**src/rtl/sprite_pkg.sv**
```systemverilog
`default_nettype none
// ============================================================================
// Module      : sprite_pkg
// Description : Shared definitions for the sprite motion controller and the
//               pixel-stage overlay compare. Holds the visible area, sprite
//               size, direction bit indices and controller state encodings.
// Revision    : 1.0 - initial release
// ============================================================================
package sprite_pkg;

    // Visible area and sprite footprint defaults
    localparam int H_ACT = 640;
    localparam int V_ACT = 480;
    localparam int SPR_W = 20;
    localparam int SPR_H = 20;

    // Bit positions inside the packed button vector {down, up, right, left}
    localparam int DIR_L = 0;
    localparam int DIR_R = 1;
    localparam int DIR_U = 2;
    localparam int DIR_D = 3;

    // One-hot frame-update controller states
    typedef logic [2:0] state_t;
    localparam state_t ST_IDLE   = 3'b001;
    localparam state_t ST_ARMED  = 3'b010;
    localparam state_t ST_UPDATE = 3'b100;

endpackage
`default_nettype wire

```
**src/rtl/btn_debounce.sv**
```systemverilog
`default_nettype none
// ============================================================================
// Module      : btn_debounce
// Description : Two-flop synchroniser followed by a stability counter. The
//               debounced level only follows the synchronised input once the
//               two have disagreed for DEBOUNCE_CYC consecutive cycles; a
//               single agreeing cycle restarts the count.
// Revision    : 1.0 - initial release
// ============================================================================
module btn_debounce #(
    parameter int DEBOUNCE_CYC = 250000
) (
    input  logic clk,
    input  logic rst,
    input  logic i_btn,
    output logic o_db
);

    localparam int c_CNT_W = (DEBOUNCE_CYC > 1) ? $clog2(DEBOUNCE_CYC) : 1;
    localparam logic [c_CNT_W-1:0] c_CNT_LAST = c_CNT_W'(DEBOUNCE_CYC - 1);

    logic [1:0]         r_sync;
    logic [c_CNT_W-1:0] r_cnt;
    logic               r_db;

    // Bring the raw, asynchronous button level into the clock domain
    always_ff @(posedge clk or posedge rst) begin
        if (rst) begin
            r_sync <= 2'b00;
        end else begin
            r_sync <= {r_sync[0], i_btn};
        end
    end

    // Count consecutive disagreeing cycles; accept the new level on the last one
    always_ff @(posedge clk or posedge rst) begin
        if (rst) begin
            r_cnt <= '0;
            r_db  <= 1'b0;
        end else if (r_sync[1] != r_db) begin
            if (r_cnt == c_CNT_LAST) begin
                r_db  <= r_sync[1];
                r_cnt <= '0;
            end else begin
                r_cnt <= r_cnt + c_CNT_W'(1);
            end
        end else begin
            r_cnt <= '0;
        end
    end

    assign o_db = r_db;

endmodule
`default_nettype wire

```
**src/rtl/sprite_motion_ctrl.sv**
```systemverilog
`default_nettype none
// ============================================================================
// Module      : sprite_motion_ctrl
// Description : Turns four raw direction buttons into a frame-synchronous,
//               clamped sprite position for the pixel-stage overlay. Each
//               button is synchronised and debounced; the position moves at
//               most once per frame, on the falling edge of vertical sync.
//               Optional feature macro: SPRITE_ACCEL_EN - when defined, the
//               step size grows while a direction stays held.
// Revision    : 1.0 - initial release
// ============================================================================
module sprite_motion_ctrl #(
    parameter int H_ACT        = sprite_pkg::H_ACT,
    parameter int V_ACT        = sprite_pkg::V_ACT,
    parameter int SPR_W        = sprite_pkg::SPR_W,
    parameter int SPR_H        = sprite_pkg::SPR_H,
    parameter int X_INIT       = 310,
    parameter int Y_INIT       = 230,
    parameter int STEP         = 1,
    parameter int DEBOUNCE_CYC = 250000
`ifdef SPRITE_ACCEL_EN
    ,
    parameter int MAX_STEP     = 8,
    parameter int ACCEL_FRAMES = 8
`endif
) (
    input  logic       iVGA_CLK,
    input  logic       reset,
    input  logic       left,
    input  logic       right,
    input  logic       up,
    input  logic       down,
    input  logic       iVS,
    output logic [9:0] sprite_x,
    output logic [9:0] sprite_y,
    output logic       moving,
    output logic       edge_hit,
    output logic [3:0] btn_db
);

    import sprite_pkg::*;

    localparam logic signed [10:0] c_X_LIM  = 11'(H_ACT - SPR_W);
    localparam logic signed [10:0] c_Y_LIM  = 11'(V_ACT - SPR_H);
    localparam logic [9:0]         c_X_INIT = 10'(X_INIT);
    localparam logic [9:0]         c_Y_INIT = 10'(Y_INIT);
    localparam logic [9:0]         c_STEP   = 10'(STEP);

    logic [3:0]         w_btn_raw;
    logic [3:0]         w_btn_db;
    logic               r_vs_q;
    logic               w_tick;
    state_t             r_state;
    state_t             w_state_nxt;
    logic               w_do_update;
    logic [9:0]         w_spd;
    logic signed [10:0] w_spd_s;
    logic signed [10:0] w_dx;
    logic signed [10:0] w_dy;
    logic signed [10:0] w_x_sum;
    logic signed [10:0] w_y_sum;
    logic [9:0]         w_x_new;
    logic [9:0]         w_y_new;
    logic               w_x_clip;
    logic               w_y_clip;
    logic [9:0]         r_x;
    logic [9:0]         r_y;
    logic               r_moving;
    logic               r_edge_hit;

    // Pack the raw buttons by direction index
    always_comb begin
        w_btn_raw        = '0;
        w_btn_raw[DIR_L] = left;
        w_btn_raw[DIR_R] = right;
        w_btn_raw[DIR_U] = up;
        w_btn_raw[DIR_D] = down;
    end

    for (genvar gi = 0; gi < 4; gi++) begin : g_btn
        btn_debounce #(
            .DEBOUNCE_CYC (DEBOUNCE_CYC)
        ) u_btn_debounce (
            .clk   (iVGA_CLK),
            .rst   (reset),
            .i_btn (w_btn_raw[gi]),
            .o_db  (w_btn_db[gi])
        );
    end

    // Delayed copy of vertical sync for falling-edge detection
    always_ff @(posedge iVGA_CLK or posedge reset) begin
        if (reset) begin
            r_vs_q <= 1'b0;
        end else begin
            r_vs_q <= iVS;
        end
    end

    assign w_tick = r_vs_q & ~iVS;

    // Controller state register
    always_ff @(posedge iVGA_CLK or posedge reset) begin
        if (reset) begin
            r_state <= ST_IDLE;
        end else begin
            r_state <= w_state_nxt;
        end
    end

    // Re-arm only after sync has been seen high again, so a burst of sync
    // glitches inside one frame still produces a single update
    always_comb begin
        w_state_nxt = r_state;
        w_do_update = 1'b0;
        case (r_state)
            ST_IDLE: begin
                if (iVS) begin
                    w_state_nxt = ST_ARMED;
                end
            end
            ST_ARMED: begin
                if (w_tick) begin
                    w_state_nxt = ST_UPDATE;
                    w_do_update = 1'b1;
                end
            end
            ST_UPDATE: begin
                w_state_nxt = ST_IDLE;
            end
            default: begin
                w_state_nxt = ST_IDLE;
            end
        endcase
    end

`ifdef SPRITE_ACCEL_EN
    localparam int c_FCNT_W = (ACCEL_FRAMES > 1) ? $clog2(ACCEL_FRAMES) : 1;
    localparam logic [c_FCNT_W-1:0] c_FCNT_LAST = c_FCNT_W'(ACCEL_FRAMES - 1);
    localparam logic [9:0]          c_MAX_STEP  = 10'(MAX_STEP);

    logic [9:0]          r_spd;
    logic [c_FCNT_W-1:0] r_frame_cnt;

    // Speed ramps up every ACCEL_FRAMES held updates; any idle update drops it back
    always_ff @(posedge iVGA_CLK or posedge reset) begin
        if (reset) begin
            r_spd       <= c_STEP;
            r_frame_cnt <= '0;
        end else if (w_do_update) begin
            if (|w_btn_db) begin
                if (r_frame_cnt == c_FCNT_LAST) begin
                    r_frame_cnt <= '0;
                    if (r_spd < c_MAX_STEP) begin
                        r_spd <= r_spd + 10'd1;
                    end
                end else begin
                    r_frame_cnt <= r_frame_cnt + c_FCNT_W'(1);
                end
            end else begin
                r_spd       <= c_STEP;
                r_frame_cnt <= '0;
            end
        end
    end

    assign w_spd = r_spd;
`else
    assign w_spd = c_STEP;
`endif

    // Per-axis displacement and clamping; opposite buttons on one axis cancel
    always_comb begin
        w_spd_s  = $signed({1'b0, w_spd});
        w_dx     = '0;
        w_dy     = '0;
        if (w_btn_db[DIR_R] && !w_btn_db[DIR_L]) begin
            w_dx = w_spd_s;
        end else if (w_btn_db[DIR_L] && !w_btn_db[DIR_R]) begin
            w_dx = -w_spd_s;
        end
        if (w_btn_db[DIR_D] && !w_btn_db[DIR_U]) begin
            w_dy = w_spd_s;
        end else if (w_btn_db[DIR_U] && !w_btn_db[DIR_D]) begin
            w_dy = -w_spd_s;
        end

        w_x_sum  = $signed({1'b0, r_x}) + w_dx;
        w_y_sum  = $signed({1'b0, r_y}) + w_dy;

        w_x_new  = w_x_sum[9:0];
        w_x_clip = 1'b0;
        if (w_x_sum[10]) begin
            w_x_new  = '0;
            w_x_clip = 1'b1;
        end else if (w_x_sum > c_X_LIM) begin
            w_x_new  = c_X_LIM[9:0];
            w_x_clip = 1'b1;
        end

        w_y_new  = w_y_sum[9:0];
        w_y_clip = 1'b0;
        if (w_y_sum[10]) begin
            w_y_new  = '0;
            w_y_clip = 1'b1;
        end else if (w_y_sum > c_Y_LIM) begin
            w_y_new  = c_Y_LIM[9:0];
            w_y_clip = 1'b1;
        end
    end

    // Position and status only change on the update cycle; edge_hit is a single-cycle pulse
    always_ff @(posedge iVGA_CLK or posedge reset) begin
        if (reset) begin
            r_x        <= c_X_INIT;
            r_y        <= c_Y_INIT;
            r_moving   <= 1'b0;
            r_edge_hit <= 1'b0;
        end else begin
            r_edge_hit <= 1'b0;
            if (w_do_update) begin
                r_x        <= w_x_new;
                r_y        <= w_y_new;
                r_moving   <= (w_x_new != r_x) || (w_y_new != r_y);
                r_edge_hit <= w_x_clip | w_y_clip;
            end
        end
    end

    assign sprite_x = r_x;
    assign sprite_y = r_y;
    assign moving   = r_moving;
    assign edge_hit = r_edge_hit;
    assign btn_db   = w_btn_db;

endmodule
`default_nettype wire
```
**config.mk**
```make
export PLATFORM = asap7
export DESIGN_NAME = sprite_motion_ctrl
export DESIGN_NICKNAME = d
export VERILOG_FILES = /design/src/rtl/sprite_pkg.sv /design/src/rtl/btn_debounce.sv /design/src/rtl/sprite_motion_ctrl.sv
export SDC_FILE = /design/constraint.sdc
export NUM_CORES = 1
export LEC_CHECK = 0
export BUFFER_PORTS_ARGS = -buffer_cell BUFx3_ASAP7_75t_R
export CORE_MARGIN = 1.5
export CORE_UTILIZATION = 47
export CORNER = TC
export DETAILED_ROUTE_END_ITERATION = 8
export PLACE_DENSITY = 0.66
export SYNTH_ARGS = -nofsm -noshare
export SYNTH_HDL_FRONTEND = slang
export SYNTH_SLANG_ARGS = --single-unit
```
**constraint.sdc**
```tcl
# times in ps, capacitances in fF
create_clock -name iVGA_CLK -period 597 [get_ports iVGA_CLK]
set_input_delay 119.4 -clock iVGA_CLK [delete_from_list [all_inputs] [get_ports iVGA_CLK]]
set_output_delay 119.4 -clock iVGA_CLK [all_outputs]
set_load 1 [all_outputs]
```
==> metrics.csv, run 1 <==
stage;metric;value;unit
outcome;outcome;completed;
critical_path;CP delay by family, top;compound AO/OA/AOI/OAI gates;
floorplan;site row count;53;
floorplan;area of the die;305;um2
logic_synthesis;post-synth top area share;42.0;%
clock_network;post-CTS setup-driven buffer insertion count;0;
critical_path;Worst path max stage delay;88;ps
drt;Routed WL per cell;1.98;um
cells_and_area;Final Net Count;832;
clock_network;Resized Gates After CTS;0;
cells_and_area;Area Overhead vs Synth;11.3;%
clock_network;H-tree Lvls;3;
critical_path;Crit-path slowest cell;DFFASRHQNx1;
logic_synthesis;Post-Synthesis Cells;696;
place;area of placed instances;107;um2
grt;vias in the first global route;6253;
timing;Slew @ Worst Pin;175;ps
cells_and_area;post-route cell area;110;um2
logic_synthesis;Syn. warnings;1;
place;RePlAce Congestion;0.576;
floorplan;I/O pin count;33;
timing;Tmin final;574;ps
power;Peak supply drop;1620;uV
cells_and_area;Diodes inserted;0;
drt;# DRC;0;
grt;overall routing resource usage;7.35;%
drt;DRT antenna net count;0;
logic_synthesis;sequential element share of the synthesized area;42.0;%
drt;initial drt markers;194;
logic_synthesis;Synth area leaders;DFFASRHQNx1 42%, AND3x1 6.9%, NAND2x1 6.8%;
critical_path;Crit. End Element;register;
timing;TNS Setup;0;ps
clock_network;maximum clock path buffer count;2;
drt;Post-Route WL;1850;um
cells_and_area;share of cells above drive strength 1;23.6;%
grt;first-pass GRT wire length;3030;um
floorplan;Initial Util;47.7;%
power;Switching Power;165;uW
timing;Hold WS;43.5;ps
power;internal power;245;uW
critical_path;kind of start point of the critical path;register;
timing;skew final;5.86;ps
logic_synthesis;Syn Std Cell Area;98.5;um2
timing;final slew viol count;0;
timing;endpoints failing setup;0;
timing;final hold vios;0;
clock_network;Num CTS Buffers;9;
clock_network;clock root cell;BUFx4;
power;sequential cell fraction of total power;41.9;%
power;pwr dens;3750;nW/um2
power;Sw Share;40.3;%
grt;largest net degree at the start of global routing;52;
power;Comb power frac;29.3;%
floorplan;Die Wd;17.5;um
power;clock share of power;28.8;%
logic_synthesis;Cell variety after synth;43;
logic_synthesis;synthesized area per cell;0.141;um2
flow_run;maxcap violations;0;
logic_synthesis;prevailing post-synth register cell;DFFASRHQNx1;
timing;fmax;1740;MHz
timing;final worst-path cycle share;96.2;%
logic_synthesis;Seq cells post-synth;109;
critical_path;worst-path maximum fanout;15;
logic_synthesis;area leader, netlist;DFFASRHQNx1;
logic_synthesis;Synth async-reset ratio;100;%
clock_network;number of hold buffers added after cts;0;
timing;RSZ-0062 raised after global routing;false;
clock_network;Worst-path clk slew;34;ps
drt;vias;6802;
floorplan;Core Region;206;um2
place;I/O Buffers;31;
clock_network;later-pin clock latency in the skew report;70;ps
worst_hold_path;min-delay worst type;input port to register;
floorplan;Die Y;17.5;um
timing;Max-slew headroom;45.4;%
critical_path;Worst EP arrival;640;ps
critical_path;WP data required;663;ps
cells_and_area;utilization after layout;53.1;%
critical_path;CP Class;register to register;
clock_network;CTS tree;built;
grt;grt total ovfl;0;
place;dpl hpwl;1370;um
power;total power;411;uW
critical_path;CP Cell Sequence;INVx3 -> AND2x2 -> INVx1 -> FAx1 -> INVx1 -> AOI211x1 -> AO211x2 -> AO21x1 -> AND3x1 -> AO211x2 -> AND3x1 -> XNOR2x2 -> OR4x1 -> OA31x2;
power;P_leak;0.0830;uW
drt;First-pass DRT Iterations;4;
critical_path;CP Buf/Inv Count;3;
drt;DR vias/cell;7.28;
clock_network;clock sinks;109;
==> routing by layer <==
metal / vias to the layer above / track usage, % / routed length, um
M6: 0 / 0 / 0
M7: - / 0 / 0
M3: 344 / 15.6 / 969
M2: 3863 / 16.7 / 706
M1: 2562 / - / -
M5: 0 / 1.47 / 33
M4: 33 / 1.87 / 135
==> synth_stat cells (all sizes together) (6+ instances only) <==
cell type,n
AND4,20
XOR2,15
NAND2,76
DFFASRHQN,109
OAI21,15
INV,59
AOI21,9
AO32,8
AND3,79
OR2,28
NOR2,20
AOI22,8
OR4,16
OR3,54
AO21,21
OA211,9
AO211,6
AND2,30
OR5,7
BUF,35
XNOR2,25
AND5,11
OA21,13
==> worst paths after layout <==
check	start	to	slack (ps)	cells past startpoint
max reg2reg	g_btn[0].u_btn_debounce.o_db$_DFFE_PP0P_	moving$_DFFE_PP0P_	23	14
max in group asynchronous	reset	sprite_y[2]$_DFFE_PP1P_	378	3
min	down	g_btn[3].u_btn_debounce.r_sync[0]$_DFF_PP0_	43	1
min in group asynchronous	reset	g_btn[2].u_btn_debounce.r_cnt[0]$_DFF_PP0_	81	2
min reg2reg	g_btn[3].u_btn_debounce.r_sync[0]$_DFF_PP0_	g_btn[3].u_btn_debounce.r_sync[1]$_DFF_PP0_	45	1
max	g_btn[0].u_btn_debounce.o_db$_DFFE_PP0P_	moving$_DFFE_PP0P_	23	14
==> cell families (layout without fill, tap and decap cells) <==
| kind of cell | after synthesis | count (layout) | share of synthesized area, % |
|---|---|---|---|
| AO/OA/AOI/OAI | 104 | 104 | 13.3 |
| XOR/XNOR | 40 | 40 | 6.51 |
| adder cells (fa/ha/maj) | 2 | 2 | 0.415 |
| buffers and inverters | 94 | 118 | 5.60 |
| flip-flops | 109 | 109 | 42.0 |
| other | 2 | 110 | 0.0888 |
| AND/OR/NAND/NOR | 345 | 345 | 32.1 |
==> cells in the final DEF (no fill, tap or decap), types with 4 or more instances in the layout <==
cell type / instances
DFFASRHQNx1: 109
TIEHIx1: 109
AND3x1: 78
NAND2x1: 76
OR3x1: 54
INVx1: 53
BUFx3: 43
AND2x2: 29
OR2x2: 28
XNOR2x2: 25
AO21x1: 21
AND4x1: 20
NOR2x1: 20
OR4x1: 16
OAI21x1: 15
XOR2x2: 15
OA21x2: 13
AND5x1: 11
OA211x2: 9
AOI21x1: 9
BUFx4: 9
AO32x1: 8
AOI22x1: 8
OR5x1: 7
AO211x2: 6
AOI211x1: 5
INVx2: 4
INVx3: 4
AO221x1: 4
==> state kept, by name, indices dropped and copies added (netlist names) <==
| register | cells |
|---|---|
| sprite_x | 10 |
| g_btn.u_btn_debounce.o_db | 4 |
| moving | 1 |
| r_state | 3 |
| g_btn.u_btn_debounce.r_sync | 8 |
| sprite_y | 9 |
| edge_hit | 1 |
| r_vs_q | 1 |
| g_btn.u_btn_debounce.r_cnt | 72 |
==> power groups by stage <==
stage | Sequential (uW) | Clock [uW] | Combinational (uW)
2_1_floorplan | 163 | 0 | 113
3_3_place_gp | 177 | 0 | 119
5_1_grt | 174 | 126 | 126
4_1_cts | 172 | 121 | 121
6_report | 172 | 118 | 120
3_5_place_dp | 177 | 0 | 120
==> layout make-up <==
type                            instances  area (um2)
Clock buffer                            9       0.919
Clock inverter                          7        1.41
Fill cell                            1088        96.8
Inverter                               59        2.70
Multi-Input combinational cell        491        51.6
Sequential cell                       109        41.3
Tap cell                              106        3.09
Tie cell                              110        4.81
Timing Repair Buffer                   43        3.76
==> stage by stage <==
stage               cells  setup WS [ps]
global placement      918           44.8
floorplan             804           38.2
CTS                   934           26.4
global route          934           8.87
detailed placement    918           32.3
finish                934           22.7
No activity file was read; power rests on OpenSTA's default activity.
==> run 2: changes to the inputs <==
--- a/config.mk
+++ b/config.mk
@@ -5,12 +5,14 @@
 export SDC_FILE = /design/constraint.sdc
 export NUM_CORES = 1
 export LEC_CHECK = 0
+export ABC_AREA = 1
 export BUFFER_PORTS_ARGS = -buffer_cell BUFx3_ASAP7_75t_R
+export CAP_MARGIN = 20
 export CORE_MARGIN = 1.5
-export CORE_UTILIZATION = 47
+export CORE_UTILIZATION = 51
 export CORNER = TC
 export DETAILED_ROUTE_END_ITERATION = 8
-export PLACE_DENSITY = 0.66
+export PLACE_DENSITY = 0.7
 export SYNTH_ARGS = -nofsm -noshare
 export SYNTH_HDL_FRONTEND = slang
 export SYNTH_SLANG_ARGS = --single-unit
==> metrics.csv, run 2 <==
stage;metric;value;unit;change
logic_synthesis;leading post-synthesis cells by instance count;157 x INVx1, 109 x DFFASRHQNx1, 91 x NAND2x1;;
timing;Max-slew headroom;35.9;%;-9.5 points
cells_and_area;share of cells above drive strength 1;18.4;%;-5.1 points
power;sequential cell fraction of total power;38.1;%;-3.8 points
clock_network;clock sinks;109;;unchanged
drt;Routed WL per cell;1.61;um;-18%
logic_synthesis;Post-Synthesis Cells;827;;+19%
clock_network;number of hold buffers added after cts;0;;unchanged
logic_synthesis;cell with the most instances after synthesis;INVx1;;
floorplan;Die Wd;17.4;um;-0.25%
clock_network;post-CTS setup-driven buffer insertion count;0;;unchanged
power;clock share of power;30.6;%;+1.8 points
logic_synthesis;Synth async-reset ratio;100;%;unchanged
power;Comb power frac;31.3;%;+2.0 points
clock_network;CTS tree;built;;
timing;TNS Setup;0;ps;unchanged
clock_network;Num CTS Buffers;9;;unchanged
grt;grt total ovfl;0;;unchanged
flow_run;maxcap violations;0;;unchanged
logic_synthesis;Syn. warnings;1;;unchanged
timing;final slew viol count;0;;unchanged
power;Sw Share;40.8;%;+0.57 points
power;pwr dens;3480;nW/um2;-7.1%
logic_synthesis;prevailing post-synth register cell;DFFASRHQNx1;;
grt;largest net degree at the start of global routing;60;;+15%
cells_and_area;Final Net Count;975;;+17%
logic_synthesis;Synth area leaders;DFFASRHQNx1 39%, NAND2x1 7.5%, INVx1 6.5%;;
logic_synthesis;synthesized area per cell;0.128;um2;-9.2%
timing;RSZ-0062 raised after global routing;false;;
power;Switching Power;168;uW;+1.4%
drt;First-pass DRT Iterations;3;;-1
cells_and_area;Area Overhead vs Synth;11.0;%;
outcome;outcome;completed;;
drt;Post-Route WL;1740;um;-5.8%
grt;vias in the first global route;6215;;-0.61%
timing;final worst-path cycle share;91.8;%;-4.4 points
cells_and_area;commonest non-fill, non-tap cell in the layout;INVx1;;
floorplan;Die Y;17.4;um;-0.25%
floorplan;Initial Util;51.5;%;+3.8 points
timing;endpoints failing setup;0;;unchanged
critical_path;Crit. End Element;register;;
logic_synthesis;sequential element share of the synthesized area;38.9;%;-3.1 points
critical_path;WP data required;648;ps;-15 ps
logic_synthesis;area leader, netlist;DFFASRHQNx1;;
critical_path;worst-path maximum fanout;9;;-6
worst_hold_path;min-delay worst type;register to register;;
floorplan;Core Region;206;um2;unchanged
drt;initial drt markers;117;;-40%
logic_synthesis;Cell variety after synth;39;;-9.3%
timing;Hold WS;40.5;ps;-2.95 ps
timing;skew final;8.61;ps;+2.75 ps
critical_path;FF-to-FF path depth;16;;+2
critical_path;CP Class;register to register;;
timing;Tmin final;548;ps;-26.5 ps
logic_synthesis;Syn Std Cell Area;106;um2;+7.9%
clock_network;maximum clock path buffer count;2;;unchanged
power;P_leak;0.0915;uW;+10%
place;dpl hpwl;1350;um;-1.4%
power;total power;411;uW;about the same
cells_and_area;Diodes inserted;0;;unchanged
logic_synthesis;post-synth top area share;38.9;%;-3.1 points
grt;overall routing resource usage;7.22;%;-0.13 points
logic_synthesis;Seq cells post-synth;109;;unchanged
clock_network;Worst-path clk slew;36;ps;about the same
critical_path;Worst EP arrival;598;ps;-42 ps
place;RePlAce Congestion;0.570;;-1.0%
timing;final hold vios;0;;unchanged
clock_network;H-tree Lvls;3;;unchanged
grt;first-pass GRT wire length;2930;um;-3.2%
floorplan;area of the die;304;um2;-0.49%
power;Peak supply drop;1560;uV;-3.3%
power;internal power;243;uW;-1.0%
drt;DRT antenna net count;0;;unchanged
cells_and_area;register name with the most flops;g_btn.u_btn_debounce.r_cnt;;
critical_path;kind of start point of the critical path;register;;
floorplan;I/O pin count;33;;unchanged
cells_and_area;max reg flops;72;;unchanged
place;I/O Buffers;31;;unchanged
drt;# DRC;0;;unchanged
drt;vias;6844;;+0.62%
clock_network;later-pin clock latency in the skew report;72;ps;+3 ps
timing;fmax;1830;MHz;+4.8%
drt;DR vias/cell;6.35;;-13%
cells_and_area;most frequent cells in the layout;156 x INVx1, 109 x DFFASRHQNx1, 109 x TIEHIx1, 91 x NAND2x1, 77 x NOR2x1;;
timing;Slew @ Worst Pin;205;ps;+30.3 ps
worst_hold_path;WHS Path Cells;1;;unchanged
clock_network;Resized Gates After CTS;0;;unchanged
floorplan;site row count;53;;unchanged
clock_network;clock root cell;BUFx4;;
==> run 2: cell count changes after synthesis, moves of 26 or more <==
cell,delta
INVx1,+103
NOR2x1,+57
OR3x1,-48
AO21x1,+34
OAI21x1,+26
OR2x2,-26
==> run 2: kinds of logic after synthesis <==
group | Yosys count | share of synthesized area [%]
compound gates | 160 | 15.7
simple gates | 328 | 29.5
buf+inv | 180 | 8.46
xor+xnor | 46 | 6.96
other cells | 2 | 0.0824
fa+ha+maj | 2 | 0.384
flops | 109 | 38.9
==> run 2: metal layers <==
metal	vias to the layer above	global-route usage, %	routed length (um)
M5	0	1.32	27
M2	3819	17.8	743
M1	2765	-	-
M3	228	14.3	850
M7	-	0	0
M4	32	1.71	116
M6	0	0	0
==> run 2: layout make-up <==
class,instances,area [um2]
Fill cell,1197,88.4
Multi-Input combinational cell,536,55.8
Sequential cell,109,41.3
Inverter,163,7.41
Tie cell,110,4.81
Timing Repair Buffer,37,3.24
Tap cell,106,3.09
Clock buffer,10,1.12
Clock inverter,6,1.11
==> run 2: path summary, 6_finish.rpt <==
path / endpoint / from / slack, ps
min reg2reg: g_btn[3].u_btn_debounce.r_sync[1]$_DFF_PP0_ / g_btn[3].u_btn_debounce.r_sync[0]$_DFF_PP0_ / 41
min in group asynchronous: g_btn[3].u_btn_debounce.r_sync[1]$_DFF_PP0_ / reset / 79
min: g_btn[3].u_btn_debounce.r_sync[1]$_DFF_PP0_ / g_btn[3].u_btn_debounce.r_sync[0]$_DFF_PP0_ / 41
max reg2reg: moving$_DFFE_PP0P_ / g_btn[2].u_btn_debounce.o_db$_DFFE_PP0P_ / 49
max in group asynchronous: g_btn[1].u_btn_debounce.r_sync[1]$_DFF_PP0_ / reset / 391
max: moving$_DFFE_PP0P_ / g_btn[2].u_btn_debounce.o_db$_DFFE_PP0P_ / 49
==> run 2: power groups by stage <==
stage / Clock, uW / Combinational [uW] / Sequential, uW
final: 126 / 129 / 156
after global routing: 136 / 137 / 157
after CTS: 129 / 130 / 157
after detailed placement: 0 / 129 / 161
after global placement: 0 / 129 / 161
after floorplan: 0 / 109 / 159
==> run 2: critical path, cell delays in order (launching register included) <==
cell,delay (ps)
DFFASRHQNx1,87
XOR2x2,42
NAND2x1,22
FAx1,29
INVx1,29
NOR3x1,25
NAND2x1,19
NOR2x1,18
OAI21x1,26
AND3x1,76
INVx2,37
NAND3x1,34
XOR2x2,28
NOR2x1,13
NAND2x1,13
NOR2x1,14
AOI21x1,12
==> run 2: stage by stage <==
step | std cells | area [um2] | worst slack (ps) | util, %
global route | 1077 | 118 | 25.5 | 57.2
floorplan | 935 | 111 | 45.0 | -
detailed placement | 1061 | 116 | 57.8 | 56.1
CTS | 1077 | 118 | 52.5 | 57.2
global placement | 1061 | 116 | 64.1 | 56.1
finish | 1077 | 118 | 49.2 | 57.2
==> run 3: changes to the inputs <==
--- a/config.mk
+++ b/config.mk
@@ -8,7 +8,6 @@
 export ABC_AREA = 1
 export BUFFER_PORTS_ARGS = -buffer_cell BUFx3_ASAP7_75t_R
 export CAP_MARGIN = 20
-export CORE_MARGIN = 1.5
 export CORE_UTILIZATION = 51
 export CORNER = TC
 export DETAILED_ROUTE_END_ITERATION = 8
==> metrics.csv, run 3 (synthesis results as in run 2) <==
stage;metric;value;unit;change
critical_path;CP Class;register to register;;
grt;overall routing resource usage;8.18;%;+0.96 points
timing;endpoints failing setup;0;;unchanged
cells_and_area;Area Overhead vs Synth;11.3;%;
timing;RSZ-0062 raised after global routing;false;;
power;P_leak;0.0917;uW;+0.13%
timing;final hold vios;0;;unchanged
cells_and_area;most frequent cells in the layout;156 x INVx1, 109 x DFFASRHQNx1, 109 x TIEHIx1, 91 x NAND2x1, 77 x NOR2x1;;
cells_and_area;commonest non-fill, non-tap cell in the layout;INVx1;;
grt;vias in the first global route;6215;;unchanged
drt;# DRC;0;;unchanged
critical_path;Worst EP arrival;594;ps;-4 ps
critical_path;Worst path max stage delay;87;ps;about the same
drt;Post-Route WL;1710;um;-1.4%
cells_and_area;Final Net Count;975;;unchanged
flow_run;maxcap violations;0;;unchanged
timing;Max-slew headroom;42.4;%;+6.5 points
cells_and_area;# fillers;1141;;-4.7%
clock_network;number of hold buffers added after cts;0;;unchanged
drt;initial drt markers;91;;-22%
drt;routed wl M3;854;um;+0.47%
cells_and_area;utilization after layout;57.5;%;+0.34 points
timing;final slew viol count;0;;unchanged
drt;DRT antenna net count;0;;unchanged
power;Peak supply drop;1750;uV;+12%
grt;first-pass GRT wire length;2900;um;-1.0%
floorplan;site row count;53;;unchanged
timing;TNS Setup;0;ps;unchanged
timing;Slew @ Worst Pin;184;ps;-20.7 ps
grt;grt total ovfl;0;;unchanged
worst_hold_path;min-delay worst type;input port to register;;
place;RePlAce Congestion;0.579;;+1.6%
clock_network;Resized Gates After CTS;0;;unchanged
critical_path;CP Cell Sequence;XOR2x2 -> NAND2x1 -> FAx1 -> INVx1 -> NOR3x1 -> NAND2x1 -> NOR2x1 -> OAI21x1 -> AND3x1 -> INVx2 -> NAND3x1 -> XOR2x2 -> NOR2x1 -> NAND2x1 -> NOR2x1 -> AOI21x1;;
clock_network;Worst-path clk slew;38;ps;+2 ps
floorplan;Initial Util;51.7;%;+0.19 points
place;dpl hpwl;1340;um;-0.64%
clock_network;clock root cell;BUFx4;;
drt;M4 Wirelength;118;um;+1.7%
drt;Routed WL per cell;1.59;um;-1.4%
critical_path;WP data required;650;ps;+3 ps
power;total power;412;uW;+0.33%
clock_network;post-CTS setup-driven buffer insertion count;0;;unchanged
place;I/O Buffers;31;;unchanged
critical_path;r2r setup slk;56;ps;+7 ps
timing;skew final;6.93;ps;-1.68 ps
grt;largest net degree at the start of global routing;54;;-10%
critical_path;worst-path maximum fanout;9;;unchanged
cells_and_area;register name with the most flops;g_btn.u_btn_debounce.r_cnt;;
timing;final worst-path cycle share;90.7;%;-1.1 points
drt;M2 wire length;713;um;-4.0%
timing;fmax;1850;MHz;+1.2%
critical_path;CP Buf/Inv Count;2;;unchanged
cells_and_area;share of cells above drive strength 1;18.4;%;unchanged
cells_and_area;Diodes inserted;0;;unchanged
critical_path;Crit. End Element;register;;
clock_network;clock sinks;109;;unchanged
floorplan;Core Region;206;um2;-0.37%
clock_network;CTS tree;built;;
clock_network;Num CTS Buffers;9;;unchanged
power;pwr dens;3490;nW/um2;+0.12%
clock_network;later-pin clock latency in the skew report;71;ps;about the same
outcome;outcome;completed;;
drt;DR vias/cell;6.34;;-0.25%
critical_path;kind of start point of the critical path;register;;
critical_path;Crit-path slowest cell;DFFASRHQNx1;;
floorplan;I/O pin count;33;;unchanged
floorplan;Die Wd;16.4;um;-5.7%
drt;First-pass DRT Iterations;3;;unchanged
floorplan;area of the die;270;um2;-11%
drt;vias;6827;;-0.25%
critical_path;CP delay by family, top;simple AND/OR/NAND/NOR gates;;
clock_network;maximum clock path buffer count;2;;unchanged
clock_network;H-tree Lvls;3;;unchanged
floorplan;Die Y;16.4;um;-5.7%
timing;Tmin final;541;ps;-6.62 ps
cells_and_area;max reg flops;72;;unchanged
run 3: per-layer routing:
metal  track usage (%)  vias up  share of wire, %
M1                   -     2765                 -
M2                20.1     3772                42
M3                16.7      264                50
M4                1.67       26               6.9
M5                1.58        0               1.5
M6                   0        0                 0
M7                   0        -                 0
run 3: worst reg2reg max path, stage delays in order, from the launching register on:
cell         delay [ps]
DFFASRHQNx1          87
XOR2x2               42
NAND2x1              22
FAx1                 30
INVx1                29
NOR3x1               26
NAND2x1              19
NOR2x1               18
OAI21x1              26
AND3x1               75
INVx2                38
NAND3x1              34
XOR2x2               29
NOR2x1               12
NAND2x1              13
NOR2x1               14
AOI21x1              12
run 3: worst paths after layout:
check                                                            startpoint                                     endpoint  depth (start not counted)
worst min register to register  g_btn[3].u_btn_debounce.r_sync[0]$_DFF_PP0_  g_btn[3].u_btn_debounce.r_sync[1]$_DFF_PP0_                          1
min in group asynchronous                                             reset   g_btn[3].u_btn_debounce.r_cnt[5]$_DFF_PP0_                          2
max in group asynchronous                                             reset  g_btn[1].u_btn_debounce.r_cnt[15]$_DFF_PP0_                          3
worst min-delay path                                                   left  g_btn[0].u_btn_debounce.r_sync[0]$_DFF_PP0_                          1
worst max register to register     g_btn[2].u_btn_debounce.o_db$_DFFE_PP0P_                           moving$_DFFE_PP0P_                         16
worst max-delay path               g_btn[2].u_btn_debounce.o_db$_DFFE_PP0P_                           moving$_DFFE_PP0P_                         16
run 3: area by class of cell:
| cell class | count | area (um2) | area share (%) |
|---|---|---|---|
| multi-input cells | 536 | 55.8 | 47.2 |
| clock inverters | 7 | 1.56 | 1.32 |
| flip-flops and latches | 109 | 41.3 | 35.0 |
| well taps | 106 | 3.09 | 2.62 |
| tie cells | 110 | 4.81 | 4.07 |
| repair buffers | 37 | 3.24 | 2.74 |
| inverters | 163 | 7.41 | 6.27 |
| clock buffers | 9 | 0.919 | 0.777 |
run 3: metrics by stage:
stage,std cells,setup WS (ps),area [um2],hold WS [ps]
3_5_place_dp,1061,61.0,116,47.5
3_3_place_gp,1061,64.3,116,47.1
4_1_cts,1077,54.5,118,36.9
2_1_floorplan,935,45.0,111,46.6
5_1_grt,1077,27.9,118,33.2
6_report,1077,55.8,118,39.4
run 3: power breakdown:
part / total (uW) / internal (uW) / switching, uW
sequential: 156 / 144 / 11.9
clock: 127 / 38.9 / 88.2
combinational: 128 / 55.8 / 72.6
total: 412 / 239 / 173
